$ cat src/rtl/decode_pipe.sv
// decode_pipe: MIPS-style ID stage with load-use interlock and ID/EX register.
// Ports: IF/ID inputs, regfile read data, stall/flush in; hazard/jump out, ID/EX fields, bubble_cnt.
module decode_pipe #(
  parameter int XLEN  = 32,
  parameter int RA_W  = 5,
  parameter int CNT_W = 16
) (
  input  logic             clk,
  input  logic             reset,
  input  logic             if_valid,
  input  logic [XLEN-1:0]  if_pc4,
  input  logic [31:0]      if_instr,
  input  logic [XLEN-1:0]  rs_data,
  input  logic [XLEN-1:0]  rt_data,
  input  logic             stall_in,
  input  logic             flush_in,
  output logic             hazard_stall,
  output logic             jump_redirect,
  output logic [XLEN-1:0]  jump_target,
  output logic             ex_valid,
  output logic [XLEN-1:0]  ex_pc4,
  output logic [XLEN-1:0]  ex_rs_data,
  output logic [XLEN-1:0]  ex_rt_data,
  output logic [XLEN-1:0]  ex_imm,
  output logic [XLEN-1:0]  ex_br_target,
  output logic [RA_W-1:0]  ex_rs,
  output logic [RA_W-1:0]  ex_rt,
  output logic [RA_W-1:0]  ex_dst,
  output logic [3:0]       ex_alu_ctrl,
  output logic             ex_regwrite,
  output logic             ex_memread,
  output logic             ex_memwrite,
  output logic             ex_memtoreg,
  output logic             ex_alusrc,
  output logic             ex_branch,
  output logic             ex_illegal,
  output logic [CNT_W-1:0] bubble_cnt
);

  typedef struct packed {
    logic regwrite;
    logic memread;
    logic memwrite;
    logic memtoreg;
    logic alusrc;
    logic branch;
    logic illegal;
  } ctrl_t;

  localparam logic [3:0] ALU_ADD = 4'b0010;
  localparam logic [3:0] ALU_SUB = 4'b0110;
  localparam logic [3:0] ALU_AND = 4'b0000;
  localparam logic [3:0] ALU_OR  = 4'b0001;
  localparam logic [3:0] ALU_SLT = 4'b0111;

  logic [5:0] op;
  logic [5:0] funct;
  logic [RA_W-1:0] rs;
  logic [RA_W-1:0] rt;
  logic [RA_W-1:0] rd;
  logic unused_shamt;

  assign op    = if_instr[31:26];
  assign funct = if_instr[5:0];
  assign rs    = RA_W'(if_instr[25:21]);
  assign rt    = RA_W'(if_instr[20:16]);
  assign rd    = RA_W'(if_instr[15:11]);
  assign unused_shamt = ^if_instr[10:6];

  ctrl_t          d_ctrl;
  logic [3:0]     d_alu;
  logic [RA_W-1:0] d_dst;
  logic [XLEN-1:0] d_imm;
  logic [XLEN-1:0] d_brt;

  assign d_imm = {{(XLEN-16){if_instr[15]}}, if_instr[15:0]};
  assign d_brt = if_pc4 + (d_imm << 2);

  always_comb begin
    d_ctrl = '0;
    d_alu  = ALU_ADD;
    d_dst  = '0;
    unique case (op)
      6'h00: begin
        d_dst = rd;
        d_ctrl.regwrite = 1'b1;
        unique case (funct)
          6'h20: d_alu = ALU_ADD;
          6'h22: d_alu = ALU_SUB;
          6'h24: d_alu = ALU_AND;
          6'h25: d_alu = ALU_OR;
          6'h2A: d_alu = ALU_SLT;
          default: begin
            d_ctrl.regwrite = 1'b0;
            d_ctrl.illegal  = 1'b1;
          end
        endcase
      end
      6'h23: begin
        d_dst = rt;
        d_ctrl.regwrite = 1'b1;
        d_ctrl.memread  = 1'b1;
        d_ctrl.memtoreg = 1'b1;
        d_ctrl.alusrc   = 1'b1;
      end
      6'h2B: begin
        d_ctrl.memwrite = 1'b1;
        d_ctrl.alusrc   = 1'b1;
      end
      6'h04: begin
        d_ctrl.branch = 1'b1;
        d_alu = ALU_SUB;
      end
      6'h08: begin
        d_dst = rt;
        d_ctrl.regwrite = 1'b1;
        d_ctrl.alusrc   = 1'b1;
      end
      6'h02: ;
      default: d_ctrl.illegal = 1'b1;
    endcase
  end

  // rt is only a true source for R-type, sw and beq.
  logic rt_src;
  logic ld_use;
  assign rt_src = (op == 6'h00) | (op == 6'h2B) | (op == 6'h04);
  assign ld_use = (ex_rt == rs) | ((ex_rt == rt) & rt_src);
  assign hazard_stall = if_valid & ex_valid & ex_memread
                      & (ex_rt != '0) & ld_use;

  assign jump_target = {if_pc4[XLEN-1:28], if_instr[25:0], 2'b00};
  assign jump_redirect = if_valid & (op == 6'h02) & ~hazard_stall
                       & ~stall_in & ~flush_in;

  logic bubble;
  logic load;
  logic count;
  assign bubble = flush_in | (~stall_in & (hazard_stall | ~if_valid));
  assign load   = ~flush_in & ~stall_in & ~hazard_stall & if_valid;
  assign count  = flush_in | (~stall_in & hazard_stall);

  always_ff @(posedge clk or negedge reset) begin
    if (!reset) begin
      ex_valid     <= 1'b0;
      ex_pc4       <= '0;
      ex_rs_data   <= '0;
      ex_rt_data   <= '0;
      ex_imm       <= '0;
      ex_br_target <= '0;
      ex_rs        <= '0;
      ex_rt        <= '0;
      ex_dst       <= '0;
      ex_alu_ctrl  <= '0;
      ex_regwrite  <= 1'b0;
      ex_memread   <= 1'b0;
      ex_memwrite  <= 1'b0;
      ex_memtoreg  <= 1'b0;
      ex_alusrc    <= 1'b0;
      ex_branch    <= 1'b0;
      ex_illegal   <= 1'b0;
      bubble_cnt   <= '0;
    end else begin
      if (bubble) begin
        ex_valid    <= 1'b0;
        ex_regwrite <= 1'b0;
        ex_memread  <= 1'b0;
        ex_memwrite <= 1'b0;
        ex_memtoreg <= 1'b0;
        ex_alusrc   <= 1'b0;
        ex_branch   <= 1'b0;
        ex_illegal  <= 1'b0;
      end else if (load) begin
        ex_valid     <= 1'b1;
        ex_pc4       <= if_pc4;
        ex_rs_data   <= rs_data;
        ex_rt_data   <= rt_data;
        ex_imm       <= d_imm;
        ex_br_target <= d_brt;
        ex_rs        <= rs;
        ex_rt        <= rt;
        ex_dst       <= d_dst;
        ex_alu_ctrl  <= d_alu;
        ex_regwrite  <= d_ctrl.regwrite;
        ex_memread   <= d_ctrl.memread;
        ex_memwrite  <= d_ctrl.memwrite;
        ex_memtoreg  <= d_ctrl.memtoreg;
        ex_alusrc    <= d_ctrl.alusrc;
        ex_branch    <= d_ctrl.branch;
        ex_illegal   <= d_ctrl.illegal;
      end
      if (count && (bubble_cnt != '1)) begin
        bubble_cnt <= bubble_cnt + 1'b1;
      end
    end
  end

endmodule

$ cat config.mk
export PLATFORM = asap7
export DESIGN_NAME = decode_pipe
export DESIGN_NICKNAME = d
export VERILOG_FILES = /design/src/rtl/decode_pipe.sv
export SDC_FILE = /design/constraint.sdc
export NUM_CORES = 1
export LEC_CHECK = 0
export BUFFER_PORTS_ARGS = -buffer_cell BUFx2_ASAP7_75t_R
export CAP_MARGIN = 20
export CORE_MARGIN = 0.75
export CORE_UTILIZATION = 58
export CORNER = BC
export DETAILED_ROUTE_END_ITERATION = 8
export GPL_TIMING_DRIVEN = 1
export PLACE_DENSITY_LB_ADDON = 0.15
export SLEW_MARGIN = 20
export SYNTH_ARGS = -nofsm -noshare
export SYNTH_HDL_FRONTEND = slang
export SYNTH_SLANG_ARGS = --single-unit
$ cat constraint.sdc
# times in ps, capacitances in fF
create_clock -name clk -period 600 [get_ports clk]
set_clock_uncertainty 10 [all_clocks]
set_input_delay 30 -clock clk [delete_from_list [all_inputs] [get_ports clk]]
set_output_delay 30 -clock clk [all_outputs]
set_load 1 [all_outputs]
==> flow_metrics.tcl <==
set metrics [dict create \
    ff2ff_setup_slack_ps 239 \
    clk_latency_ps 64 \
    slew_headroom_pct 12.5 \
    p_leak_nw 113 \
    placed_cells 1760 \
    grt_max_degree 95 \
    finalSetupViolCount 0 \
    power_frac_comb_pct 35.8 \
    critPathCaptureType "register" \
    numCtsBuffers 17 \
    dp_hpwl_mm 2.76 \
    maxSlewViolCount 0 \
    path_delay_family "compound AO/OA/AOI/OAI gates" \
    synth.distinct_cells 43 \
    yosysSeqAreaShare_pct 43.3 \
    dr.pass1.iters 4 \
    synthToLayoutAreaGrowth_pct 34.0 \
    die-area_sq_um 328 \
    yosys_warnings 1 \
    p_sw_share_pct 33.1 \
    r2r_start "ex_rt[4]$_DFFE_PN0P_" \
    synth_area_sq_um 160 \
    cts.sinks 183 \
    num_antenna_cells 0 \
    post-route-util_pct 78.6 \
    drtIter0Drc 411 \
    register_area_sq_um 69.4 \
    cp_max_fo 48 \
    rows 61 \
    grt_pass1_vias 12700 \
    setup_ws_ps 239 \
    synth_common_cells "INVx1 (213), DFFASRHQNx1 (183), AND2x2 (167)" \
    cts-htree-levels 4 \
    fillers 1165 \
    finalCriticalPeriod_ps 361 \
    finish.net_count 2030 \
    synth-xor-area-share_pct 6.87 \
    finalHoldViolations 0 \
    crit_slowest_cell "OAI21x1" \
    synth-simple-area-share_pct 18.7 \
    drc_errors 0 \
    layout-drive-gt1-share_pct 50.9 \
    cts_hold_buf 234 \
    via_per_inst 6.82 \
    worst_hold_path_type "primary input to asynchronous set/reset pin" \
    synth_compound_area_share_pct 18.9 \
    r2r_cells 6 \
    drt_wl_total_mm 4.08 \
    power_density_nw_per_um2 6400 \
    grt_pass1_wl_mm 6.31 \
    cts_buffer_depth 2 \
    cts_root_buf "BUFx4" \
    cp_num_buf_inv 1 \
    design_area_sq_um 214 \
    fin_tns_setup_ps 0 \
    critPathRequiredTime_ps 638 \
    ir_drop_v 0.00504 \
    antenna_left 0 \
    rsz0062_at_grt "no" \
    clock.fmax_ghz 2.77 \
    seqPwrFrac_pct 37.7 \
    start_util_pct 58.6 \
    synth-adder-area-share_pct 1.11 \
    syn_inst 1194 \
    place.gp.congestion 0.600 \
    synth-seq-cells 183 \
    internal_power_mw 0.917 \
    pre_cts_slack_ps 230 \
    p_switching_mw 0.455 \
    pin_count 370 \
    synth_top_area_cell "DFFASRHQNx1" \
    synthFlopType "DFFASRHQNx1" \
    synth_most_common_cell "INVx1" \
    status "complete, no violations" \
    r2r_end "ex_rs_data[9]$_DFFE_PN0P_" \
    multi_input_area_sq_um 72.9 \
    yosys-top-cells-area "DFFASRHQNx1 (43%), AND2x2 (9.1%), AO21x1 (8.4%)" \
    overflow 0 \
    post-cts-setup-buffers 0 \
    slowest_delay_ps 84 \
    cts_tree "done" \
    fp.dieH_microns 18.1 \
    ctsResizeCount 0 \
    startpoint_type "register" \
    fin_cells 2030 \
    crit_type "register to register" \
    worstPathCellList "XNOR2x2 -> OR5x1 -> OA31x2 -> OAI21x1 -> BUFx3 -> AO21x1" \
    synth_top_area_share_pct 43.3 \
    fin_crit_sh_pct 60.1 \
    crit_arrival_ps 399 \
    worst_slew_pin_slew_ps 280 \
    synth_comb_area_leader "compound AO/OA/AOI/OAI gates" \
    grtUsageTotal_pct 14.9 \
    async_reset_ff_share_pct 100 \
    syn_avg_cell_area_sq_um 0.134 \
    die_x_microns 18.1 \
    dpl_cell_area_sq_um 191 \
    wire_per_inst_microns 2.01 \
    clkTransAtPathRegs_ps 15 \
    vias 13900 \
    cap_violations 0 \
    core_area_sq_um 273 \
    clockPowerShare_pct 26.5 \
    io_buffer_count 366 \
]
power by group through the flow:
| stage | registers, mW | logic [mW] | clock network, mW |
|---|---|---|---|
| floorplan | 0.520 | 0.303 | 0 |
| global placement | 0.524 | 0.447 | 0 |
| detailed placement | 0.526 | 0.451 | 0 |
| CTS | 0.517 | 0.485 | 0.365 |
| finish | 0.518 | 0.491 | 0.363 |
| global route | 0.521 | 0.513 | 0.377 |
layout by cell type (no fill, tap or decap), drive strengths merged, types with 2 or more instances in the layout:
master     synthesis  routed
AND2             167     167
AND3              14      14
AND4              10      10
AND5               9       9
AO21             153     153
AO211              3       3
AO22              10      10
AO221              9       9
AO31               2       2
AO32               6       6
AOI21              8       8
AOI211             2       2
AOI221             5       5
BUF              112     631
CKINVDC            0       4
DFFASRHQN        183     183
INV              213     220
MAJ               12      12
NAND2             37      37
NOR2              17      17
NOR3               4       4
OA21              40      40
OA211             14      14
OA31               9       9
OAI21             14      14
OAI22              3       3
OR2               12      12
OR3               17      17
OR4               20      20
OR5               15      15
TIEHI              1     183
TIELO              1       3
XNOR2             40      40
XOR2              28      28
layer usage:
metal	global-route usage, %	part of all wire [%]	routed length (microns)
M7	0	0	0
M6	0	0	0
M5	3.14	4.0	164
M4	4.76	15	613
M3	31.0	49	2020
M2	34.5	32	1290
logic make-up (layout without fill, tap and decap cells):
| kind of cell | after synthesis | in the layout |
|---|---|---|
| AOI/OAI and AO/OA | 280 | 280 |
| buffers and inverters | 325 | 855 |
| adders and majority gates | 13 | 13 |
| xor gates and xnor gates | 68 | 68 |
| and+or+nand+nor | 323 | 323 |
| DFF | 183 | 183 |
| other | 2 | 186 |
registers in the layout, indices dropped and copies added (netlist names), 5 cells and up:
register and cells:
ex_br_target 30, ex_rs 5, ex_rt_data 32, ex_rt 5, ex_rs_data 32, bubble_cnt 16, ex_imm 16, ex_dst 5
ex_pc4 32
layout make-up:
class / instances / share of cell area, %
Clock buffer: 20 / 1.67
Clock inverter: 11 / 0.911
Inverter: 213 / 4.34
Multi-Input combinational cell: 684 / 34.0
Sequential cell: 183 / 32.3
Tap cell: 122 / 1.66
Tie cell: 186 / 3.79
Timing Repair Buffer: 611 / 21.3
worst max-delay path by stage:
| stage | slack, ps | start | depth (start not counted) | endpoint |
|---|---|---|---|---|
| 2_1_floorplan | 335 | bubble_cnt[3]$_DFFE_PN0P_ | 8 | bubble_cnt[2]$_DFFE_PN0P_ |
| 3_3_place_gp | 233 | ex_rt[4]$_DFFE_PN0P_ | 7 | ex_br_target[4]$_DFFE_PN0P_ |
| 3_5_place_dp | 230 | ex_rt[4]$_DFFE_PN0P_ | 7 | ex_br_target[4]$_DFFE_PN0P_ |
| 4_1_cts | 186 | ex_rt[4]$_DFFE_PN0P_ | 6 | jump_redirect |
| 5_1_grt | 235 | ex_rt[4]$_DFFE_PN0P_ | 7 | jump_redirect |
| 6_report | 239 | ex_rt[4]$_DFFE_PN0P_ | 6 | ex_rs_data[9]$_DFFE_PN0P_ |
through the flow:
stage | total power [mW] | hold slack, ps
final | 1.37 | 0.00989
after global routing | 1.41 | 0.556
after CTS | 1.37 | 0.215
after detailed placement | 0.976 | 29.9
after global placement | 0.971 | 29.2
after floorplan | 0.823 | 3.10
worst reg2reg max path, stage delays in order, from the launching register on:
cell and delay (ps):
DFFASRHQNx1 53, XNOR2x2 30, OR5x1 32, OA31x2 26, OAI21x1 84, BUFx3 69
AO21x1 43
Note: power is estimated with default switching activity, not from simulation.
